Note: the PDK is modified. The flow below ran on IHP SG13G2 with a modified .lib file, in which the cells' delays, pin capacitances and power were randomly rescaled. The results are therefore not those of the original IHP SG13G2. The other PDK files (.lef, .gds, wire RC) are unchanged.

<file path="config.mk">
export PLATFORM = ihp-sg13g2
export DESIGN_NAME = mem_arbiter_rv
export DESIGN_NICKNAME = d
export VERILOG_FILES = /design/src/rtl/mem_arbiter_rv_pkg.sv /design/src/rtl/mem_arbiter_rv_lane.sv /design/src/rtl/mem_arbiter_rv.sv
export SDC_FILE = /design/constraint.sdc
export NUM_CORES = 1
export LEC_CHECK = 0
export BUFFER_PORTS_ARGS = -buffer_cell sg13g2_buf_1
export CAP_MARGIN = 20
export CORE_ASPECT_RATIO = 0.6
export CORE_UTILIZATION = 50
export DETAILED_ROUTE_END_ITERATION = 7
export LIB_FILES = /design/modified/sg13g2_stdcell_typ_1p20V_25C.lib
export PLACE_DENSITY = 0.82
export SETUP_SLACK_MARGIN = 0.1
export SLEW_MARGIN = 10
export SYNTH_ARGS = -nofsm -noshare
export SYNTH_HDL_FRONTEND = slang
export SYNTH_SLANG_ARGS = --single-unit
</file>
<file path="constraint.sdc">
create_clock -name iwClk -period 1.5 [get_ports iwClk]
set_input_delay 0.075 -clock iwClk [delete_from_list [all_inputs] [get_ports iwClk]]
set_output_delay 0.075 -clock iwClk [all_outputs]
set_load 0.005 [all_outputs]
</file>
<file path="src/rtl/mem_arbiter_rv_pkg.sv">
// Shared state encoding, access sizes and exception codes for the RV memory arbiter.
package mem_arbiter_rv_pkg;

    typedef enum logic [1:0] {
        ST_IDLE  = 2'd0,
        ST_FETCH = 2'd1,
        ST_DATA  = 2'd2,
        ST_DONE  = 2'd3
    } arbState_t;

    localparam logic [1:0] MEM_ACCESS_BYTE      = 2'b00;
    localparam logic [1:0] MEM_ACCESS_HALF_WORD = 2'b01;
    localparam logic [1:0] MEM_ACCESS_WORD      = 2'b10;

    localparam logic [3:0] EXCEPTION_SUCCESS       = 4'd0;
    localparam logic [3:0] EXCEPTION_ILLEGAL_INSTR = 4'd2;
    localparam logic [3:0] EXCEPTION_MISALIGNED    = 4'd4;
    localparam logic [3:0] EXCEPTION_BUS_ERROR     = 4'd5;

    // Byte offset after forcing natural alignment for the access size.
    function automatic logic [1:0] alignOffset(input logic [1:0] access, input logic [1:0] offset);
        logic [1:0] aligned;
        aligned = offset;
        case (access)
            MEM_ACCESS_HALF_WORD: aligned = {offset[1], 1'b0};
            MEM_ACCESS_WORD:      aligned = 2'b00;
            default:              aligned = offset;
        endcase
        return aligned;
    endfunction

endpackage

</file>
<file path="src/rtl/mem_arbiter_rv_lane.sv">
// Byte-lane unit: write-data replication and byte enables, read-lane extraction and extension.
// Purely combinational so it can be exercised on its own.
module mem_arbiter_rv_lane
    import mem_arbiter_rv_pkg::*;
(
    input  logic [1:0]  iwAccess,
    input  logic [1:0]  iwOffset,
    input  logic        iwSignExtend,
    input  logic [31:0] iwWData,
    input  logic [31:0] iwRWord,
    output logic [31:0] owWData,
    output logic [3:0]  owByteEn,
    output logic [31:0] owRData
);

    logic [15:0] wLane;

    always_comb begin
        wLane    = 16'(iwRWord >> {iwOffset, 3'b000});
        owWData  = iwWData;
        owByteEn = 4'b1111;
        owRData  = iwRWord;
        case (iwAccess)
            MEM_ACCESS_BYTE: begin
                owWData  = {4{iwWData[7:0]}};
                owByteEn = 4'b0001 << iwOffset;
                owRData  = {{24{iwSignExtend & wLane[7]}}, wLane[7:0]};
            end
            MEM_ACCESS_HALF_WORD: begin
                owWData  = {2{iwWData[15:0]}};
                owByteEn = 4'b0011 << {iwOffset[1], 1'b0};
                owRData  = {{16{iwSignExtend & wLane[15]}}, wLane};
            end
            default: ;
        endcase
    end

endmodule

</file>
<file path="src/rtl/mem_arbiter_rv.sv">
// Shares one variable-latency memory port between instruction fetch and load/store.
// Build option RV_MISALIGN_EXCEPTION_EN traps misaligned half/word accesses instead of aligning them.
//
// state    | meaning
// ST_IDLE  | waiting for a request, round-robin grant
// ST_FETCH | instruction fetch in flight on the memory port
// ST_DATA  | load/store in flight on the memory port
// ST_DONE  | done pulse cycle, requests ignored
module mem_arbiter_rv
    import mem_arbiter_rv_pkg::*;
#(
    parameter int TIMEOUT_CYCLES = 64
) (
    input  logic        iwClk,
    input  logic        iwnRst,
    input  logic        iwIFetchReq,
    input  logic [31:0] iwIFetchAddr,
    output logic        owIFetchDone,
    output logic [31:0] orIFetchData,
    input  logic        iwDReq,
    input  logic        iwDWrite,
    input  logic [31:0] iwDAddr,
    input  logic [31:0] iwDWData,
    input  logic [1:0]  iwDAccess,
    input  logic        iwDSignExtend,
    output logic        owDDone,
    output logic [31:0] orDRData,
    output logic [3:0]  orDException,
    output logic        owMemReq,
    output logic        owMemWrite,
    output logic [31:0] owMemAddr,
    output logic [31:0] owMemWData,
    output logic [3:0]  owMemByteEn,
    input  logic        iwMemAck,
    input  logic [31:0] iwMemRData
);

    localparam bit         TIMER_EN   = (TIMEOUT_CYCLES != 0);
    localparam logic [7:0] TIMER_LAST = 8'(TIMEOUT_CYCLES - 1);

    arbState_t  rState, wNextState;
    logic       rLastData;
    logic [7:0] rTimer;
    logic [1:0] rAccess, rOffset;
    logic       rSignExtend;

    logic        wGrantFetch, wGrantData, wAck, wTimeout, wFinish, wInFlight, wTimerHit;
    logic        wReject;
    logic [3:0]  wRejectCode;
    logic [1:0]  wLaneAccess, wLaneOffset;
    logic        wLaneSignExtend;
    logic [31:0] wLaneWData, wLaneRData;
    logic [3:0]  wLaneByteEn;

    assign wInFlight = (rState == ST_FETCH) || (rState == ST_DATA);
    assign wTimerHit = TIMER_EN && (rTimer == TIMER_LAST);

    always_comb begin
        wReject     = 1'b0;
        wRejectCode = EXCEPTION_SUCCESS;
        if (iwDAccess == 2'b11) begin
            wReject     = 1'b1;
            wRejectCode = EXCEPTION_ILLEGAL_INSTR;
        end
`ifdef RV_MISALIGN_EXCEPTION_EN
        else if (alignOffset(iwDAccess, iwDAddr[1:0]) != iwDAddr[1:0]) begin
            wReject     = 1'b1;
            wRejectCode = EXCEPTION_MISALIGNED;
        end
`else
        else begin
            wReject     = 1'b0;
            wRejectCode = EXCEPTION_SUCCESS;
        end
`endif
    end

    // Lane unit sees the live request while idle (write path) and the captured one in flight (read path).
    always_comb begin
        if (rState == ST_IDLE) begin
            wLaneAccess     = iwDAccess;
            wLaneOffset     = alignOffset(iwDAccess, iwDAddr[1:0]);
            wLaneSignExtend = iwDSignExtend;
        end else begin
            wLaneAccess     = rAccess;
            wLaneOffset     = rOffset;
            wLaneSignExtend = rSignExtend;
        end
    end

    mem_arbiter_rv_lane uLane (
        .iwAccess     (wLaneAccess),
        .iwOffset     (wLaneOffset),
        .iwSignExtend (wLaneSignExtend),
        .iwWData      (iwDWData),
        .iwRWord      (iwMemRData),
        .owWData      (wLaneWData),
        .owByteEn     (wLaneByteEn),
        .owRData      (wLaneRData)
    );

    always_comb begin
        wNextState  = rState;
        wGrantFetch = 1'b0;
        wGrantData  = 1'b0;
        wAck        = 1'b0;
        wTimeout    = 1'b0;
        case (rState)
            ST_IDLE: begin
                if (iwDReq && (!iwIFetchReq || !rLastData)) begin
                    wGrantData = 1'b1;
                    wNextState = wReject ? ST_DONE : ST_DATA;
                end else if (iwIFetchReq) begin
                    wGrantFetch = 1'b1;
                    wNextState  = ST_FETCH;
                end
            end
            ST_FETCH, ST_DATA: begin
                if (iwMemAck) begin
                    wAck       = 1'b1;
                    wNextState = ST_DONE;
                end else if (wTimerHit) begin
                    wTimeout   = 1'b1;
                    wNextState = ST_DONE;
                end
            end
            ST_DONE: wNextState = ST_IDLE;
            default: wNextState = ST_IDLE;
        endcase
    end

    assign wFinish = wAck || wTimeout;

    always_ff @(posedge iwClk) begin
        if (!iwnRst) begin
            rState       <= ST_IDLE;
            rLastData    <= 1'b0;
            rTimer       <= '0;
            rAccess      <= MEM_ACCESS_BYTE;
            rOffset      <= '0;
            rSignExtend  <= 1'b0;
            owIFetchDone <= 1'b0;
            orIFetchData <= '0;
            owDDone      <= 1'b0;
            orDRData     <= '0;
            orDException <= EXCEPTION_SUCCESS;
            owMemReq     <= 1'b0;
            owMemWrite   <= 1'b0;
            owMemAddr    <= '0;
            owMemWData   <= '0;
            owMemByteEn  <= '0;
        end else begin
            rState       <= wNextState;
            owIFetchDone <= 1'b0;
            owDDone      <= 1'b0;

            if (wInFlight && !iwMemAck && !wTimerHit && (rTimer != 8'hFF))
                rTimer <= rTimer + 8'd1;

            if (wGrantFetch) begin
                rLastData   <= 1'b0;
                rTimer      <= '0;
                owMemReq    <= 1'b1;
                owMemWrite  <= 1'b0;
                owMemAddr   <= iwIFetchAddr & 32'hFFFF_FFFC;
                owMemWData  <= '0;
                owMemByteEn <= 4'b1111;
            end

            if (wGrantData) begin
                rLastData   <= 1'b1;
                rTimer      <= '0;
                rAccess     <= iwDAccess;
                rOffset     <= alignOffset(iwDAccess, iwDAddr[1:0]);
                rSignExtend <= iwDSignExtend;
                if (wReject) begin
                    owDDone      <= 1'b1;
                    orDRData     <= '0;
                    orDException <= wRejectCode;
                end else begin
                    owMemReq    <= 1'b1;
                    owMemWrite  <= iwDWrite;
                    owMemAddr   <= iwDAddr & 32'hFFFF_FFFC;
                    owMemWData  <= wLaneWData;
                    owMemByteEn <= wLaneByteEn;
                end
            end

            // A timed-out access completes like an acked one but with zero data.
            if (wFinish) begin
                owMemReq <= 1'b0;
                if (rState == ST_FETCH) begin
                    owIFetchDone <= 1'b1;
                    orIFetchData <= wAck ? iwMemRData : '0;
                end else begin
                    owDDone      <= 1'b1;
                    orDRData     <= (wAck && !owMemWrite) ? wLaneRData : '0;
                    orDException <= wAck ? EXCEPTION_SUCCESS : EXCEPTION_BUS_ERROR;
                end
            end
        end
    end

endmodule

</file>
<file path="ihp-sg13g2_excerpts/config.mk">
# Excerpt of ihp-sg13g2/config.mk
# A value set with ?= is a default, which the design's own settings replace.
export DONT_USE_CELLS += \
sg13g2_lgcp_1 \
sg13g2_sighold \
sg13g2_slgcp_1 \
sg13g2_dfrbp_2
export MIN_ROUTING_LAYER    ?= Metal2
export MAX_ROUTING_LAYER    ?= Metal5
</file>
<file path="ihp-sg13g2_excerpts/tech.lef">
# Excerpt of ihp-sg13g2/lef/sg13g2_tech.lef
LAYER Metal2
  TYPE ROUTING ;
  DIRECTION VERTICAL ;
  PITCH 0.48 ;
  WIDTH 0.20 ;
END Metal2
LAYER Metal3
  TYPE ROUTING ;
  DIRECTION HORIZONTAL ;
  PITCH 0.42 ;
  WIDTH 0.20 ;
END Metal3
LAYER Metal4
  TYPE ROUTING ;
  DIRECTION VERTICAL ;
  PITCH 0.48 ;
  WIDTH 0.20 ;
END Metal4
LAYER Metal5
  TYPE ROUTING ;
  DIRECTION HORIZONTAL ;
  PITCH 0.42 ;
  WIDTH 0.20 ;
END Metal5
# Excerpt of ihp-sg13g2/lef/sg13g2_stdcell.lef
SITE CoreSite
  CLASS CORE ;
  SIZE 0.48 BY 3.78 ;
END CoreSite
</file>
<file path="ihp-sg13g2_excerpts/setRC.tcl">
# Excerpt of ihp-sg13g2/setRC.tcl
# Resistance in kohm and capacitance in pF, per um of wire. Final timing uses extracted values instead.
set_layer_rc -layer Metal2 -resistance 2.53519E-03 -capacitance 1.69121E-04
set_layer_rc -layer Metal3 -resistance 1.54329E-03 -capacitance 1.82832E-04
set_layer_rc -layer Metal4 -resistance 6.31424E-04 -capacitance 1.66454E-04
set_layer_rc -layer Metal5 -resistance 6.84051E-04 -capacitance 8.57431E-05
set_wire_rc -signal -resistance 2.07259E-03 -capacitance 1.73072E-04
set_wire_rc -clock -resistance 2.48603E-03 -capacitance 1.44812E-04
</file>
<file path="ihp-sg13g2_excerpts/modified/cells.lib">
/* modified .lib: these are not the original PDK's values */
/* Excerpt of the modified library that the flow read. It holds, for a selection of cell families,
   the type with the most instances after synthesis of the first run. It also covers part of the
   worst setup path after synthesis of the first run. Delay tables are given for some arcs of that
   path, cut to the rows and columns near its slews and loads. The other tables are samples, cut to
   their first index points. Everything else is left out. */
/* /design/modified/sg13g2_stdcell_typ_1p20V_25C.lib (modified) */
library (sg13g2_stdcell_typ_1p20V_25C) {
  delay_model : table_lookup;
  capacitive_load_unit (1,pf);
  leakage_power_unit : "1pW";
  time_unit : "1ns";
  voltage_unit : "1V";
  nom_voltage : 1.2;
  power_lut_template (POWER_7x7ds1) {
    variable_1 : input_transition_time;
    variable_2 : total_output_net_capacitance;
  }
  lu_table_template (TIMING_DELAY_7x7ds1) {
    variable_1 : input_net_transition;
    variable_2 : total_output_net_capacitance;
  }
  power_lut_template (passive_POWER_7x1ds1) {
    variable_1 : input_transition_time;
  }
  cell (sg13g2_a22oi_1) {
    area : 10.8486;
    cell_leakage_power : 79.153;
    pin (Y) {
      direction : "output";
      function : "!((A1*A2)+(B1*B2))";
      max_capacitance : 0.3;
      timing () {
        related_pin : "A1";
        timing_sense : negative_unate;
        timing_type : combinational;
        cell_rise (TIMING_DELAY_7x7ds1) {
          index_1 ("0.0186, 0.0966, 0.174");
          index_2 ("0.001, 0.0234");
          values ( \
            "0.0405565, 0.139162", \
            "0.061521, 0.164142", \
            "0.0739879, 0.184934" \
          );
        }
      }
    }
    pin (A1) {
      direction : "input";
      capacitance : 0.00310361;
      rise_capacitance : 0.00308057;
      fall_capacitance : 0.00312665;
    }
    pin (A2) {
      direction : "input";
      capacitance : 0.00309569;
      rise_capacitance : 0.00314706;
      fall_capacitance : 0.00304433;
    }
    pin (B1) {
      direction : "input";
      capacitance : 0.00303787;
      rise_capacitance : 0.00317505;
      fall_capacitance : 0.0029007;
    }
    pin (B2) {
      direction : "input";
      capacitance : 0.00301539;
      rise_capacitance : 0.00307879;
      fall_capacitance : 0.002952;
    }
  }
  cell (sg13g2_and2_1) {
    area : 9.072;
    pin (X) {
      direction : "output";
      function : "(A*B)";
      max_capacitance : 0.3;
      timing () {
        related_pin : "B";
        timing_sense : positive_unate;
        timing_type : combinational;
        cell_fall (TIMING_DELAY_7x7ds1) {
          index_1 ("0.0186, 0.0966, 0.174");
          index_2 ("0.001, 0.0234");
          values ( \
            "0.0626737, 0.120324", \
            "0.0993132, 0.158117", \
            "0.123279, 0.183458" \
          );
        }
      }
    }
    pin (A) {
      direction : "input";
      capacitance : 0.00363586;
      rise_capacitance : 0.00363845;
      fall_capacitance : 0.00363326;
    }
    pin (B) {
      direction : "input";
      capacitance : 0.00362665;
      rise_capacitance : 0.00370298;
      fall_capacitance : 0.00355032;
    }
  }
  cell (sg13g2_and3_1) {
    area : 12.7008;
    cell_leakage_power : 184.794;
    pin (X) {
      direction : "output";
      function : "(A*B*C)";
      max_capacitance : 0.3;
    }
    pin (A) {
      direction : "input";
      capacitance : 0.00362608;
      rise_capacitance : 0.0036159;
      fall_capacitance : 0.00363625;
    }
    pin (B) {
      direction : "input";
      capacitance : 0.00359561;
      rise_capacitance : 0.00365584;
      fall_capacitance : 0.00353537;
    }
    pin (C) {
      direction : "input";
      capacitance : 0.00360715;
      rise_capacitance : 0.00368455;
      fall_capacitance : 0.00352974;
    }
  }
  cell (sg13g2_buf_1) {
    area : 7.2576;
    cell_leakage_power : 71.7061;
    pin (X) {
      direction : "output";
      function : "A";
      max_capacitance : 0.3;
    }
    pin (A) {
      direction : "input";
      capacitance : 0.00269343;
      rise_capacitance : 0.00272835;
      fall_capacitance : 0.00265852;
    }
  }
  cell (sg13g2_buf_4) {
    area : 14.5152;
    pin (X) {
      direction : "output";
      function : "A";
      max_capacitance : 1.2;
      timing () {
        related_pin : "A";
        timing_sense : positive_unate;
        timing_type : combinational;
        cell_fall (TIMING_DELAY_7x7ds1) {
          index_1 ("0.0186, 0.0966, 0.174");
          index_2 ("0.001, 0.0936");
          values ( \
            "0.0474579, 0.096251", \
            "0.0758823, 0.125442", \
            "0.094639, 0.145784" \
          );
        }
      }
    }
    pin (A) {
      direction : "input";
      capacitance : 0.00440556;
      rise_capacitance : 0.00459245;
      fall_capacitance : 0.00421868;
    }
  }
  cell (sg13g2_dfrbpq_1) {
    area : 48.9888;
    cell_leakage_power : 500.306;
    pin (Q) {
      direction : "output";
      function : "IQ";
      max_capacitance : 0.3;
      timing () {
        related_pin : "CLK";
        timing_sense : non_unate;
        timing_type : rising_edge;
        cell_fall (TIMING_DELAY_7x7ds1) {
          index_1 ("0.0186, 0.0966, 0.174");
          index_2 ("0.001, 0.0234, 0.039, 0.0648");
          values ( \
            "0.161999, 0.219574, 0.255918, 0.315902", \
            "0.201489, 0.259196, 0.295683, 0.355636", \
            "0.228036, 0.285712, 0.32216, 0.382094" \
          );
        }
      }
    }
    pin (CLK) {
      direction : "input";
      capacitance : 0.00382216;
      rise_capacitance : 0.0040977;
      fall_capacitance : 0.00350069;
      internal_power () {
        rise_power (passive_POWER_7x1ds1) {
          index_1 ("0.0186, 0.0966, 0.174");
          values ( \
            "0.0107154, 0.0103407, 0.0103663" \
          );
        }
      }
    }
    pin (D) {
      direction : "input";
      capacitance : 0.00195908;
      rise_capacitance : 0.00194515;
      fall_capacitance : 0.00197301;
    }
    pin (RESET_B) {
      direction : "input";
      capacitance : 0.00701959;
      rise_capacitance : 0.00703329;
      fall_capacitance : 0.00700816;
    }
    ff (IQ,IQN) {
      clear : "RESET_B'";
      clocked_on : "CLK";
      next_state : "D";
    }
  }
  cell (sg13g2_inv_1) {
    area : 5.4432;
    cell_leakage_power : 48.5125;
    pin (Y) {
      direction : "output";
      function : "!(A)";
      max_capacitance : 0.3;
      timing () {
        related_pin : "A";
        timing_sense : negative_unate;
        timing_type : combinational;
        cell_rise (TIMING_DELAY_7x7ds1) {
          index_1 ("0.0186, 0.0966, 0.174");
          index_2 ("0.001, 0.0234, 0.039");
          values ( \
            "0.0131614, 0.054334, 0.0820077", \
            "0.0254934, 0.0815226, 0.110299", \
            "0.031654, 0.103059, 0.135192" \
          );
        }
      }
    }
    pin (A) {
      direction : "input";
      capacitance : 0.00392841;
      rise_capacitance : 0.0039993;
      fall_capacitance : 0.00385752;
    }
  }
  cell (sg13g2_mux2_1) {
    area : 18.144;
    cell_leakage_power : 177.364;
    pin (X) {
      direction : "output";
      function : "(!S*A0)+(S*A1)";
      max_capacitance : 0.3;
      timing () {
        related_pin : "A0";
        timing_sense : positive_unate;
        timing_type : combinational;
        cell_rise (TIMING_DELAY_7x7ds1) {
          index_1 ("0.0186, 0.0966, 0.174");
          index_2 ("0.001, 0.0234, 0.039");
          values ( \
            "0.0528785, 0.100146, 0.129856", \
            "0.0766482, 0.124138, 0.153913", \
            "0.0928234, 0.140911, 0.170782" \
          );
        }
      }
      internal_power () {
        related_pin : "S";
        rise_power (POWER_7x7ds1) {
          index_1 ("0.0186, 0.0966");
          index_2 ("0.001, 0.0234");
          values ( \
            "0.00798756, 0.00832249", \
            "0.00790718, 0.00822512" \
          );
        }
      }
    }
    pin (A0) {
      direction : "input";
      capacitance : 0.00286397;
      rise_capacitance : 0.0029077;
      fall_capacitance : 0.00282022;
    }
    pin (A1) {
      direction : "input";
      capacitance : 0.00297115;
      rise_capacitance : 0.00301471;
      fall_capacitance : 0.00292759;
    }
    pin (S) {
      direction : "input";
      capacitance : 0.00520182;
      rise_capacitance : 0.00524949;
      fall_capacitance : 0.00515415;
    }
  }
  cell (sg13g2_nand2_1) {
    area : 7.2576;
    cell_leakage_power : 96.6823;
    pin (Y) {
      direction : "output";
      function : "!(A*B)";
      max_capacitance : 0.3;
      timing () {
        related_pin : "A";
        timing_sense : negative_unate;
        timing_type : combinational;
        cell_rise (TIMING_DELAY_7x7ds1) {
          index_1 ("0.0186, 0.0966");
          index_2 ("0.001, 0.0234");
          values ( \
            "0.0193103, 0.0738313", \
            "0.0371498, 0.110086" \
          );
        }
      }
    }
    pin (A) {
      direction : "input";
      capacitance : 0.00305909;
      rise_capacitance : 0.0031033;
      fall_capacitance : 0.00301487;
    }
    pin (B) {
      direction : "input";
      capacitance : 0.00315681;
      rise_capacitance : 0.00328179;
      fall_capacitance : 0.00303181;
    }
  }
  cell (sg13g2_nor2_1) {
    area : 7.2576;
    cell_leakage_power : 55.5587;
    pin (Y) {
      direction : "output";
      function : "!(A+B)";
      max_capacitance : 0.3;
    }
    pin (A) {
      direction : "input";
      capacitance : 0.0040441;
      rise_capacitance : 0.0040062;
      fall_capacitance : 0.00408201;
    }
    pin (B) {
      direction : "input";
      capacitance : 0.00388235;
      rise_capacitance : 0.00398038;
      fall_capacitance : 0.0037843;
    }
  }
  cell (sg13g2_nor2_2) {
    area : 10.8864;
    pin (Y) {
      direction : "output";
      function : "!(A+B)";
      max_capacitance : 0.3;
      timing () {
        related_pin : "B";
        timing_sense : negative_unate;
        timing_type : combinational;
        cell_rise (TIMING_DELAY_7x7ds1) {
          index_1 ("0.0186, 0.0966");
          index_2 ("0.0234, 0.039, 0.0648, 0.108");
          values ( \
            "0.0913718, 0.133377, 0.20218, 0.317017", \
            "0.122583, 0.165531, 0.234816, 0.349979" \
          );
        }
      }
    }
    pin (A) {
      direction : "input";
      capacitance : 0.00771842;
      rise_capacitance : 0.00765761;
      fall_capacitance : 0.00777922;
    }
    pin (B) {
      direction : "input";
      capacitance : 0.00745375;
      rise_capacitance : 0.00764899;
      fall_capacitance : 0.00725849;
    }
  }
  cell (sg13g2_o21ai_1) {
    area : 9.072;
    cell_leakage_power : 134.238;
    pin (Y) {
      direction : "output";
      function : "!((A1+A2)*B1)";
      max_capacitance : 0.3;
      timing () {
        related_pin : "A2";
        timing_sense : negative_unate;
        timing_type : combinational;
        cell_fall (TIMING_DELAY_7x7ds1) {
          index_1 ("0.0186, 0.0966");
          index_2 ("0.001, 0.0234");
          values ( \
            "0.0255596, 0.0868874", \
            "0.0406676, 0.109682" \
          );
        }
      }
      internal_power () {
        related_pin : "B1";
        rise_power (POWER_7x7ds1) {
          index_1 ("0.0186, 0.0966");
          index_2 ("0.001, 0.0234");
          values ( \
            "0.00146722, 0.00191215", \
            "0.00133435, 0.00170767" \
          );
        }
      }
    }
    pin (A1) {
      direction : "input";
      capacitance : 0.00485503;
      rise_capacitance : 0.00498842;
      fall_capacitance : 0.00472164;
    }
    pin (A2) {
      direction : "input";
      capacitance : 0.00481046;
      rise_capacitance : 0.00507966;
      fall_capacitance : 0.00454127;
    }
    pin (B1) {
      direction : "input";
      capacitance : 0.00462187;
      rise_capacitance : 0.00475145;
      fall_capacitance : 0.00449228;
    }
  }
  cell (sg13g2_or2_1) {
    area : 9.072;
    cell_leakage_power : 90.767;
    pin (X) {
      direction : "output";
      function : "(A+B)";
      max_capacitance : 0.3;
      timing () {
        related_pin : "A";
        timing_sense : positive_unate;
        timing_type : combinational;
        cell_fall (TIMING_DELAY_7x7ds1) {
          index_1 ("0.0186, 0.0966, 0.174");
          index_2 ("0.001, 0.0234, 0.039");
          values ( \
            "0.0797463, 0.135343, 0.166327", \
            "0.104996, 0.1613, 0.192311", \
            "0.122632, 0.180383, 0.211633" \
          );
        }
      }
    }
    pin (A) {
      direction : "input";
      capacitance : 0.00291312;
      rise_capacitance : 0.00290197;
      fall_capacitance : 0.00292426;
    }
    pin (B) {
      direction : "input";
      capacitance : 0.0027106;
      rise_capacitance : 0.00277177;
      fall_capacitance : 0.00264942;
    }
  }
  cell (sg13g2_tiehi) {
    area : 7.2576;
    cell_leakage_power : 46.4529;
    pin (L_HI) {
      direction : "output";
      function : "1";
    }
  }
  cell (sg13g2_xor2_1) {
    area : 14.5152;
    cell_leakage_power : 127.524;
    pin (X) {
      direction : "output";
      function : "(A^B)";
      max_capacitance : 0.3;
      timing () {
        related_pin : "A";
        timing_sense : non_unate;
        timing_type : combinational;
        cell_rise (TIMING_DELAY_7x7ds1) {
          index_1 ("0.0186, 0.0966");
          index_2 ("0.001, 0.0234");
          values ( \
            "0.0645988, 0.209734", \
            "0.0960736, 0.246144" \
          );
        }
      }
    }
    pin (A) {
      direction : "input";
      capacitance : 0.00626234;
      rise_capacitance : 0.00633688;
      fall_capacitance : 0.0061878;
    }
    pin (B) {
      direction : "input";
      capacitance : 0.00559781;
      rise_capacitance : 0.00568628;
      fall_capacitance : 0.00550935;
    }
  }
}
</file>
# results with the modified .lib
Word-level counts from Yosys, hierarchy flattened
Index checks and enable logic that the tools add are counted.
- bits in registers: 156
- input bits: 137
- output and inout bits: 140
- $add $sub $neg: 1
- equality and inequality tests: 11
- shifts and indexed selects: 3
- mux-type cells: 58
- bitwise logic cells: 3
- reductions and logical operators: 22
- operators with widths (cell ; count):
    $mux 32 ; 12
    $pmux 32 s2 ; 2
    $shr 32x5->16 ; 1
    $mux 4 ; 7
    $mux 1 ; 26
    $mux 2 ; 7
    $add 8x1->8 const B ; 1
    $eq 2x2->1 const B ; 4
    $eq 8x6->1 const B ; 1
    $ne 8x8->1 const B ; 1
    $pmux 4 s2 ; 1
    $eq 2x1->1 const B ; 3
    $pmux 2 s3 ; 1
    $reduce_and 2->1 ; 3
    $logic_and 1x1->1 ; 5
    $logic_not 1->1 ; 5
    $logic_not 2->1 ; 2
    $pmux 2 s2 ; 1
    $reduce_or 2->1 ; 2
    $shl 1x2->4 const A ; 1
    $shl 2x2->4 const A ; 1
    $logic_or 1x1->1 ; 3
    $mux 3 ; 1
    $ne 3x2->1 const B ; 1
    other kinds (5) ; 6

Logic depth before layout (Yosys ltp)
Gate-level depths: netlist of the first run.
- depth in word-level cells: 9
- depth in mapped cells: 12
- depth with buffers taken out: 6

By module
Synthesis of the first run repeated with hierarchy kept, for this count alone.
- cell total of the unflattened synthesis: 858
- area, all modules: 14387.1 µm²
- by module, submodules not included (module ; instances ; cells each ; area an instance (µm²) ; seq. area each (µm²)):
    mem_arbiter_rv ; 1 ; 682 ; 12319.2 ; 7642.3
    mem_arbiter_rv_lane ; 1 ; 176 ; 2067.8 ; 0.0

Least setup slack after synthesis of the first run
Ideal clock, no wire load.
- path type: register -> register
- start point: register rState[1]
- end point: register orDRData[22]
- arrival: 1.252 ns
- path slack: 0.120 ns
- stages on the path, launching flop included: 10
- buffers on the path: 3
- clock period less this slack: 1.380 ns
- cell sequence: dfrbpq_1 > or2_1 > buf_4 > and2_1 > buf_4 > nor2_2 > nor3_2 > nor4_2 > buf_8 > o21ai_1
- longest elaborated chain between the ends: 8
- RTL lines (item ; RTL line ; RTL):
    from (decl) ; mem_arbiter_rv.sv:41 ; arbState_t rState, wNextState;
    from (signal assigned) ; mem_arbiter_rv.sv:153 ; rState <= wNextState;
    $logic_not 2->1 ; mem_arbiter_rv.sv:80, mem_arbiter_rv.sv:108 ;
    $mux 2 ; mem_arbiter_rv.sv:80 ; if (rState == ST_IDLE) begin
    $shr 32x5->16 ; mem_arbiter_rv_lane.sv:19 ; wLane = 16'(iwRWord >> {iwOffset, 3'b000});
    $and 1x1->1 (on tied branches) ; mem_arbiter_rv_lane.sv:32, mem_arbiter_rv_lane.sv:27 ;
    $pmux 32 s2 ; mem_arbiter_rv_lane.sv:23 ; case (iwAccess)
    $mux 32 ; mem_arbiter_rv.sv:197 ; orDRData <= (wAck && !owMemWrite) ? wLaneRData : '0;
    $mux 32 ; mem_arbiter_rv.sv:192 ; if (rState == ST_FETCH) begin
    $mux 32 (*) ; mem_arbiter_rv.sv:190 ; if (wFinish) begin
    to (signal assigned) ; mem_arbiter_rv.sv:197 ;
    to (decl) ; mem_arbiter_rv.sv:27 ; output logic [31:0] orDRData,
Mark *: on every way between the ends. The rest lies on a longest branch, timed or not.
A chain may end at the register's enable or synchronous reset.

Worst setup path in the final report of the first run
- start point: register rState[1]
- end point: register orDRData[0]
- longest elaborated chain between the ends: 7
- RTL lines (item ; RTL line):
    $logic_not 2->1, or another cell as far along ; mem_arbiter_rv.sv:80, mem_arbiter_rv.sv:108
    $mux 2 / $reduce_or 2->1 (equally long branches) ; mem_arbiter_rv.sv:80, mem_arbiter_rv.sv:108
    $shr 32x5->16, or another cell as far along ; mem_arbiter_rv_lane.sv:19
    $pmux 32 s2 / $logic_and 1x1->1 (equally long branches) ; mem_arbiter_rv_lane.sv:23, mem_arbiter_rv.sv:197
    $mux 32 ; mem_arbiter_rv.sv:197
    $mux 32 ; mem_arbiter_rv.sv:192
    $mux 32 (*) ; mem_arbiter_rv.sv:190
Marked as above.

The excerpt's cells in the synthesized netlist of the first run
- instances and area (library cell ; count ; area (µm²)):
    dfrbpq_1 ; 156 ; 7642.3
    nor2_1 ; 116 ; 841.9
    o21ai_1 ; 102 ; 925.3
    nand2_1 ; 70 ; 508.0
    mux2_1 ; 69 ; 1251.9
    a22oi_1 ; 58 ; 629.2
    buf_1 ; 54 ; 391.9
    inv_1 ; 40 ; 217.7
    and3_1 ; 11 ; 139.7
    and2_1 ; 11 ; 99.8
    xor2_1 ; 6 ; 87.1
    buf_4 ; 2 ; 29.0
    nor2_2 ; 2 ; 21.8
    or2_1 ; 2 ; 18.1
    tiehi ; 1 ; 7.3
    types not in the excerpt (18) ; 138 ; 1453.3
    total ; 838 ; 14264.4

Slew, load and delay along the worst setup path after synthesis of the first run
Ideal clock, no wire load.
- path type: register -> register
- launch clock arrival: 0.0000 ns
- arcs (library cell ; timing arc ; edge in and out ; input slew (ns) ; output load (pF) ; cell delay (ns) ; arrival at the output (ns)):
    dfrbpq_1 ; CLK to Q ; rise to fall ; 0.0000 ; 0.0252 ; 0.2142 ; 0.2142
    or2_1 ; A to X ; fall to fall ; 0.0882 ; 0.0042 ; 0.1104 ; 0.3246
    buf_4 ; A to X ; fall to fall ; 0.0277 ; 0.0134 ; 0.0573 ; 0.3819
    and2_1 ; B to X ; fall to fall ; 0.0196 ; 0.0042 ; 0.0714 ; 0.4533
    buf_4 ; A to X ; fall to fall ; 0.0257 ; 0.0481 ; 0.0749 ; 0.5282
    nor2_2 ; B to Y ; fall to rise ; 0.0386 ; 0.0397 ; 0.1434 ; 0.6716
    nor3_2 ; B to Y ; rise to fall ; 0.1651 ; 0.0122 ; 0.0815 ; 0.7532
    nor4_2 ; B to Y ; fall to rise ; 0.0534 ; 0.0408 ; 0.3287 ; 1.0819
    buf_8 ; A to X ; rise to rise ; 0.3637 ; 0.0508 ; 0.1376 ; 1.2195
    o21ai_1 ; A2 to Y ; rise to fall ; 0.0397 ; 0.0020 ; 0.0324 ; 1.2519
- arrival: 1.2519 ns
- data required time: 1.3720 ns
- path slack: 0.1202 ns

# results with the modified .lib
==> summary.txt, run 1 <==
Status
  – Status: finished with violations
  – Failing checks: fanout limit

Clock tree
  – Clock slew at reported path FFs: 0.02 ns
  – Root Driver: buf_8
  – Clock buffer depth: 3
  – H-tree depth: 5
  – Worst-skew pair later-pin latency: 0.29 ns
  – Clock sinks: 156
  – CTS tree: built
  – Num CTS Buffers: 49

Drt
  – Iteration-0 DRC count of the detailed router: 478
  – DRT Pass-1 Iters: 4
  – Post-route ant nets: 0
  – WL final: 38400 um
  – Avg Vias per Cell: 5.58
  – DR DRC count: 0
  – DR WL/cell: 27.5 um
  – Vias post-DR: 7789

Placed design
  – Placed Cells: 1300
  – Port bufs: 274
  – Gp weighted congestion: 0.573
  – DP Wirelength: 30300 um
  – Post-Place Setup Slack: 0.0764 ns
  – Cell area after placement: 17600 um2

Timing
  – Fin crit share: 89.0%
  – Hold Fails Final Rpt: 0
  – Setup TNS Final: 0 ns
  – RSZ-0062 raised after global routing: true
  – Final setup fails: 0
  – FMAX: 0.749 GHz
  – Rel. slew slack: 85.7%
  – Worst setup margin: 0.165 ns
  – Tmin final: 1.33 ns
  – Worst Tran Pin Value: 0.359 ns
  – Hold WS: 0.0143 ns
  – Clock skew: 0.00680 ns
  – Slew Viols, Final: 0
  – Max-fanout violation count: 1

Logic synthesis
  – Mapped cell area: 14300 um2
  – Syn. warnings: 1
  – Cells after synthesis: 838
  – FF+latch count, synth: 156
  – Top FF cell, synth: dfrbpq_1
  – Number of library cell types mapped by synthesis: 33
  – Seq/Total Area, Yosys: 53.6%
  – Mean Syn Cell Area: 17.0 um2

Critical path
  – Crit path kind: reg -> reg
  – Startpoint class of the critical path: flip-flop
  – Cell family with most CP delay: simple AND/OR/NAND/NOR gates
  – Critical path, cell by cell: nor2_2 > and4_1 > nor2_2 > a21oi_1 > and3_1 > o21ai_1
  – CP Capture Type: flip-flop
  – Crit path buf inv count: 0
  – Arr. time, crit path: 1.50 ns
  – Most used cell, CP: nor2_2
  – CP max stage cell: a21oi_1
  – Worst EP required: 1.67 ns
  – CP peak stage delay: 0.28 ns
  – CP max FO: 7

Pwr
  – Total power: 11.4 mW
  – P per Cell Area: 574 nW/um2
  – Max rail drop VDD: 22100 uV
  – Leakage power: 514 nW

Layout
  – Register area: 7650 um2
  – Final cell count without fillers: 1397
  – Multi-input gate area: 5830 um2
  – Share of cells above drive strength 1: 6.30%
  – Area growth, synth to finish: 39.0%
  – Filler cells: 1292
  – Final #Nets: 1532
  – Final core occ: 70.9%
  – Post-route cell area: 19800 um2
  – Antenna Cells: 0

Floorplan
  – Core area: 27900 um2
  – Initial core utilization: 51.1%
  – # Taps: 0
  – Ports: 277
  – Die Y: 166 um
  – Die width: 253 um
  – FP Rows: 34
  – Die Area: 42000 um2

Global route
  – Initial antenna violation count: 0
  – Grt total ovfl: 0
  – First-pass GRT wire length: 57400 um
  – Total Routing Usage GR: 11.7%
  – Largest net degree at the start of global routing: 17
  – Number of global-route vias before repair: 8025

Worst hold path
  – Worst min path class: in -> reg

Flow run
  – MaxCap Viol Count: 0
==> repair_timing <==
item	in CTS	in global routing
hold endpoints to repair	46	1
endpoints found under the setup margin	27	117
pin swaps	0	9
hold buffers	36	1
resized for setup	1	11
setup buffers	0	7
cloned	0	0
==> layout by cell type, fill, tap and decap left out, types with 3 or more instances in the layout <==
cell type      instances
a221oi_1               4
mux2_1                69
nor4_2                 3
nand2b_1               5
dlygate4sd3_1         37
a22oi_1               58
inv_1                 44
tiehi                156
nand2_1               70
a21oi_1               26
buf_4                  6
nor2b_1                3
buf_2                 15
o21ai_1              102
dfrbpq_2               3
nand3_1               37
and2_1                10
buf_8                 35
nor2_2                 3
buf_16                16
buf_1                358
nand4_1                4
xor2_1                 6
and3_1                11
nor3_1                35
nor2_1               115
dfrbpq_1             153
==> flip-flops by register name, indices dropped and copies added, names as in the netlist, 4 cells and up <==
register	cells
owMemAddr	32
orDException	4
orIFetchData	32
rTimer	8
owMemByteEn	4
owMemWData	32
orDRData	32
==> path summary, 6_finish.rpt <==
| path | start | end | slack (ns) | cells after the start |
|---|---|---|---|---|
| min reg2reg | orIFetchData[21]$_SDFFE_PN0P_ | orIFetchData[21]$_SDFFE_PN0P_ | 0.28 | 2 |
| max reg2reg | rState[1]$_SDFFE_PN0P_ | orDRData[0]$_SDFF_PN0_ | 0.17 | 6 |
| min | iwDAddr[0] | rOffset[0]$_SDFFE_PN0P_ | 0.01 | 5 |
| max | rState[1]$_SDFFE_PN0P_ | orDRData[0]$_SDFF_PN0_ | 0.17 | 6 |
==> cell usage after synthesis (5+ instances only) <==
cell      instances  share of area, %
a21oi_1          26               1.7
a22oi_1          58               4.4
and2_1           11              0.70
and3_1           11              0.98
buf_1            54               2.7
buf_2             6              0.38
buf_8             5              0.83
dfrbpq_1        156                54
inv_1            40               1.5
mux2_1           69               8.8
nand2_1          70               3.6
nand2b_1          5              0.32
nand3_1          37               2.4
nor2_1          116               5.9
nor3_1           35               2.2
o21ai_1         102               6.5
xor2_1            6              0.61
==> logic make-up after synthesis <==
family | after synthesis | synth area share [%]
AND/OR/NAND/NOR | 305 | 17.8
AO/OA/AOI/OAI | 191 | 13.0
flip-flops | 156 | 53.6
buffers and inverters | 107 | 5.69
multiplexers | 70 | 9.04
XOR/XNOR | 8 | 0.814
other | 1 | 0.0509
==> cell type report <==
class	instances	share of cell area (%)
Clock buffer	49	7.59
Clock inverter	4	0.110
Inverter	40	1.10
Multi-Input combinational cell	574	29.4
Sequential cell	156	38.6
Tie cell	156	5.71
Timing Repair Buffer	418	17.5
==> power by group <==
part,internal [mW],switching (mW),total [mW]
Clock,2.29,1.70,3.98
Combinational,0.531,0.946,1.48
Sequential,5.82,0.107,5.93
Total,8.64,2.75,11.4
==> layer usage <==
metal / GRT usage, % / routed length [um] / share of wire (%) / up-vias
Metal2: 28.3 / 19400 / 51 / 3535
Metal1: - / - / - / 3993
Metal3: 19.3 / 17300 / 45 / 255
Metal5: 0 / 19 / 0.049 / -
Metal4: 0.299 / 1650 / 4.3 / 6
==> worst register-to-register path, stage delays in order, from the launching register on <==
cell and delay (ns):
dfrbpq_2 0.23, nor2_2 0.11, and4_1 0.23, nor2_2 0.08, a21oi_1 0.28, and3_1 0.24, o21ai_1 0.05
Power figures use the tool's default switching activity.
==> run 2: changes to the inputs <==
--- a/config.mk
+++ b/config.mk
@@ -11,7 +11,7 @@
 export CORE_UTILIZATION = 50
 export DETAILED_ROUTE_END_ITERATION = 7
 export LIB_FILES = /design/modified/sg13g2_stdcell_typ_1p20V_25C.lib
-export PLACE_DENSITY = 0.82
+export PLACE_DENSITY_LB_ADDON = 0.15
 export SETUP_SLACK_MARGIN = 0.1
 export SLEW_MARGIN = 10
 export SYNTH_ARGS = -nofsm -noshare
# results with the modified .lib
==> summary.txt, run 2 (same netlist as run 1, synthesis figures left out) <==
Timing
  – Worst setup margin: 0.166 ns
  – Max-fanout violation count: 1
  – Rel. slew slack: 84.6%
  – Worst Tran Pin Value: 0.387 ns
  – Fin crit share: 88.9%
  – Slew Viols, Final: 0
  – Clock skew: 0.0149 ns
  – RSZ-0062 raised after global routing: true
  – Hold Fails Final Rpt: 0
  – FMAX: 0.750 GHz
  – Setup TNS Final: 0 ns
  – Tmin final: 1.33 ns
  – Final setup fails: 0

Placed design
  – DP Wirelength: 31100 um
  – Gp weighted congestion: 0.541
  – Post-Place Setup Slack: 0.0866 ns
  – Port bufs: 274
  – Cell area after placement: 17600 um2

Clock tree
  – Clock buffer depth: 3
  – H-tree depth: 5
  – Worst-skew pair later-pin latency: 0.29 ns
  – Num CTS Buffers: 49
  – Clock slew at reported path FFs: 0.02 ns
  – Clock sinks: 156
  – CTS tree: built
  – Root Driver: buf_8

Drt
  – Avg Vias per Cell: 5.62
  – Metal2 wire length: 19400 um
  – WL final: 39200 um
  – WL Metal4: 1910 um
  – Iteration-0 DRC count of the detailed router: 444
  – DRT Pass-1 Iters: 5
  – DR WL Metal3: 17800 um
  – DR DRC count: 0
  – Post-route ant nets: 0
  – DR WL/cell: 28.0 um
  – Vias post-DR: 7861

Critical path
  – CP Capture Type: flip-flop
  – Arr. time, crit path: 1.49 ns
  – Worst EP required: 1.66 ns
  – CP max FO: 6
  – Crit path kind: reg -> reg
  – Startpoint class of the critical path: flip-flop

Floorplan
  – Die width: 253 um
  – Core area: 27900 um2
  – Initial core utilization: 51.1%
  – Ports: 277
  – Die Y: 166 um
  – # Taps: 0
  – FP Rows: 34
  – Die Area: 42000 um2

Pwr
  – Leakage power: 510 nW
  – Max rail drop VDD: 11200 uV
  – P per Cell Area: 575 nW/um2

Layout
  – Antenna Cells: 0
  – Post-route cell area: 19900 um2
  – Area growth, synth to finish: 39.3%
  – Most common library cell in the layout ignoring fill and taps: buf_1
  – Most frequent cells in the layout: 364 x buf_1, 156 x tiehi, 155 x dfrbpq_1
  – Filler cells: 1279
  – Share of cells above drive strength 1: 5.43%
  – Final #Nets: 1535

Global route
  – First-pass GRT wire length: 59000 um
  – Grt total ovfl: 0
  – Number of global-route vias before repair: 8038
  – Initial antenna violation count: 0
  – Largest net degree at the start of global routing: 17
  – Total Routing Usage GR: 12.1%

Status
  – Failing checks: fanout limit
  – Status: finished with violations

Flow run
  – MaxCap Viol Count: 0

Worst hold path
  – Worst min path class: in -> reg
[run 2: repair_timing]
| action | 4_1_cts | 5_1_grt |
|---|---|---|
| endpoints found under the hold margin | 47 | 2 |
| setup buffers | 3 | 0 |
| resized for setup | 3 | 6 |
| setup endpoints to repair | 15 | 66 |
| hold buffers | 41 | 2 |
| pin swaps | 1 | 5 |
[run 2: cell type report]
cell class / count / area [um2] / area share [%]
Multi-Input combinational cell: 574 / 5830 / 29.3
Clock inverter: 4 / 21.8 / 0.110
Clock buffer: 49 / 1500 / 7.57
Tie cell: 156 / 1130 / 5.70
Sequential cell: 156 / 7640 / 38.5
Timing Repair Buffer: 421 / 3530 / 17.7
Inverter: 40 / 218 / 1.10
[run 2: stage by stage]
stage | hold slack, ns | cells | util [%] | power (mW)
after floorplan | 0.164 | 993 | - | 6.84
after global placement | 0.231 | 1301 | 63.0 | 7.33
after detailed placement | 0.231 | 1301 | 63.0 | 7.37
after CTS | 0.000276 | 1398 | 70.9 | 11.4
after global routing | 0.000676 | 1400 | 71.1 | 11.8
final | 0.0237 | 1400 | 71.1 | 11.4
[run 2: worst paths after layout]
path / start / to / slack, ns / depth (start not counted)
setup reg to reg: rState[1]$_SDFFE_PN0P_ / orDRData[6]$_SDFF_PN0_ / 0.17 / 8
setup / recovery: rState[1]$_SDFFE_PN0P_ / orDRData[6]$_SDFF_PN0_ / 0.17 / 8
hold / removal: iwDWData[28] / owMemWData[28]$_SDFF_PN0_ / 0.02 / 4
hold reg to reg: orIFetchData[17]$_SDFFE_PN0P_ / orIFetchData[17]$_SDFFE_PN0P_ / 0.28 / 2
[run 2: worst max-delay path, cell delays in order (launching register included)]
cell      delay [ns]
dfrbpq_2        0.23
nor2_2          0.13
nand4_1         0.16
nand2_1         0.11
buf_1           0.13
buf_1           0.15
nand4_1         0.13
nand3_1         0.11
o21ai_1         0.05
[run 2: power breakdown]
group          switching, mW  internal (mW)
sequential             0.107           5.82
clock                   1.71           2.29
combinational          0.957          0.537
total                   2.78           8.65
[run 2: layer usage]
layer	track usage, %	vias to the layer above	share of wire [%]
Metal1	-	3992	-
Metal2	29.3	3544	50
Metal3	19.8	312	45
Metal4	0.382	13	4.9
Metal5	0	-	0.15
==> run 3: changes to the inputs <==
==> constraint.sdc (replaced) <==
create_clock -name iwClk -period 1.5 [get_ports iwClk]
set_input_delay 0.225 -clock iwClk [delete_from_list [all_inputs] [get_ports iwClk]]
set_output_delay 0.225 -clock iwClk [all_outputs]
set_load 0.005 [all_outputs]
# results with the modified .lib
==> summary.txt, run 3 (same netlist as run 1, synthesis figures left out) <==
Floorplan
  – Initial core utilization: 51.1%
  – # Taps: 0
  – Die width: 253 um
  – Ports: 277
  – Core area: 27900 um2
  – Die Area: 42000 um2
  – Die Y: 166 um
  – FP Rows: 34

Pwr
  – P per Cell Area: 590 nW/um2
  – Leakage power: 519 nW
  – Max rail drop VDD: 7060 uV

Layout
  – Area growth, synth to finish: 35.3%
  – Most common library cell in the layout ignoring fill and taps: buf_1
  – Filler cells: 1400
  – Final #Nets: 1503
  – Final core occ: 69.1%
  – Share of cells above drive strength 1: 6.80%
  – Antenna Cells: 0
  – Most frequent cells in the layout: 357 x buf_1, 156 x dfrbpq_1, 156 x tiehi

Global route
  – Largest net degree at the start of global routing: 17
  – Grt total ovfl: 0
  – First-pass GRT wire length: 56000 um
  – Total Routing Usage GR: 11.6%
  – Number of global-route vias before repair: 7736
  – Initial antenna violation count: 0

Timing
  – Tmin final: 1.32 ns
  – Clock skew: 0.00666 ns
  – Max-fanout violation count: 1
  – Worst Tran Pin Value: 0.440 ns
  – RSZ-0062 raised after global routing: true
  – FMAX: 0.760 GHz
  – Setup TNS Final: 0 ns
  – Worst setup margin: 0.184 ns
  – Hold Fails Final Rpt: 0
  – Fin crit share: 87.7%
  – Rel. slew slack: 82.4%
  – Slew Viols, Final: 0
  – Final setup fails: 0

Clock tree
  – Clock sinks: 156
  – CTS tree: built
  – Root Driver: buf_8
  – H-tree depth: 5
  – Num CTS Buffers: 49
  – Worst-skew pair later-pin latency: 0.29 ns
  – CTS Hold Bufs: 0
  – Clock slew at reported path FFs: 0.02 ns
  – Clock buffer depth: 3

Worst hold path
  – Hold path depth: 3
  – Worst min path class: in -> reg
  – Endpoint, Worst Hold: orIFetchData[4]$_SDFFE_PN0P_
  – Hold wc startpoint: iwMemRData[4]

Critical path
  – Critical path, cell by cell: nand3_1 > nor4_2 > o21ai_1 > nor2_1 > nand3_1 > buf_4 > buf_2 > o21ai_1
  – Startpoint class of the critical path: flip-flop
  – CP peak stage delay: 0.23 ns
  – CP max FO: 8
  – Worst EP required: 1.65 ns
  – CP max stage cell: dfrbpq_1
  – Worst flop-to-flop path endpoint: orIFetchData[20]$_SDFFE_PN0P_
  – Reg2reg setup slack: 0.18 ns
  – Worst Reg-to-Reg Cells: 8
  – Worst R2R Start: rTimer[0]$_SDFFE_PP0P_
  – Arr. time, crit path: 1.47 ns
  – Crit path kind: reg -> reg
  – CP Capture Type: flip-flop

Flow run
  – MaxCap Viol Count: 0

Placed design
  – DP Wirelength: 30500 um
  – Port bufs: 274
  – Gp weighted congestion: 0.538
  – Post-Place Setup Slack: 0.0850 ns

Drt
  – Vias post-DR: 7462
  – DR DRC count: 0
  – Iteration-0 DRC count of the detailed router: 435
  – DR WL/cell: 27.5 um
  – WL final: 37600 um
  – Avg Vias per Cell: 5.45
  – DRT Pass-1 Iters: 4
  – Post-route ant nets: 0

Status
  – Status: finished with violations
  – Failing checks: fanout limit
## run 3: changes by cell type in the layout (fill, tap and decap cells not counted), sizes merged
| cell | previous run | this run |
|---|---|---|
| buf | 427 | 438 |
| dlygate4sd3 | 43 | 0 |
## run 3: metrics by stage
step	total power [mW]	hold slack, ns	std cells	cell area (um2)
5_1_grt	11.8	0.0582	1368	19300
4_1_cts	11.4	0.0713	1358	19200
3_5_place_dp	7.38	0.271	1305	17700
3_3_place_gp	7.36	0.269	1305	17700
6_report	11.4	0.0876	1368	19300
2_1_floorplan	6.84	0.267	993	15400
## run 3: cell type report
| type | count | area (um2) | area share [%] |
|---|---|---|---|
| clock buffer | 49 | 1500 | 7.79 |
| clock inverter | 4 | 21.8 | 0.113 |
| inverter | 40 | 218 | 1.13 |
| multi-input combinational | 574 | 5830 | 30.2 |
| sequential | 156 | 7640 | 39.6 |
| tie | 156 | 1130 | 5.86 |
| timing repair buffer | 389 | 2960 | 15.4 |
## run 3: worst max-delay path by stage
stage | cells after the start | startpoint | to | slack, ns
after detailed placement | 8 | iwDAccess[0] | orDRData[25]$_SDFF_PN0_ | 0.08
after global routing | 7 | rTimer[0]$_SDFFE_PP0P_ | orIFetchData[20]$_SDFFE_PN0P_ | 0.11
after global placement | 8 | iwDAccess[0] | orDRData[17]$_SDFF_PN0_ | 0.12
final | 8 | rTimer[0]$_SDFFE_PP0P_ | orIFetchData[20]$_SDFFE_PN0P_ | 0.18
after CTS | 8 | rState[1]$_SDFFE_PN0P_ | orDRData[28]$_SDFF_PN0_ | 0.12
after floorplan | 9 | iwDAccess[1] | orDRData[22]$_SDFF_PN0_ | 0.11
## run 3: what timing repair did
action | CTS | global route
gates resized for setup | 1 | 7
endpoints found under the hold margin | 0 | 0
setup buffers | 0 | 10
setup endpoints to repair | 1 | 96
pin swaps | 0 | 5
## run 3: critical path, delay by kind of cell, from the launching register on
family          cells  cell delay, ns
compound gates      2            0.17
simple gates        4            0.55
flops               1            0.23
buf+inv             2            0.22
## run 3: where the power goes
| part | internal, mW | switching (mW) |
|---|---|---|
| Sequential | 5.82 | 0.105 |
| Combinational | 0.521 | 0.942 |
| Clock | 2.29 | 1.71 |
| Total | 8.63 | 2.76 |
## run 3: per-layer routing
layer	GRT usage (%)	wire length (um)	vias up
Metal1	-	-	3921
Metal2	27.1	18900	3394
Metal3	19.8	17800	147
Metal4	0.0929	914	0
Metal5	0	0	-
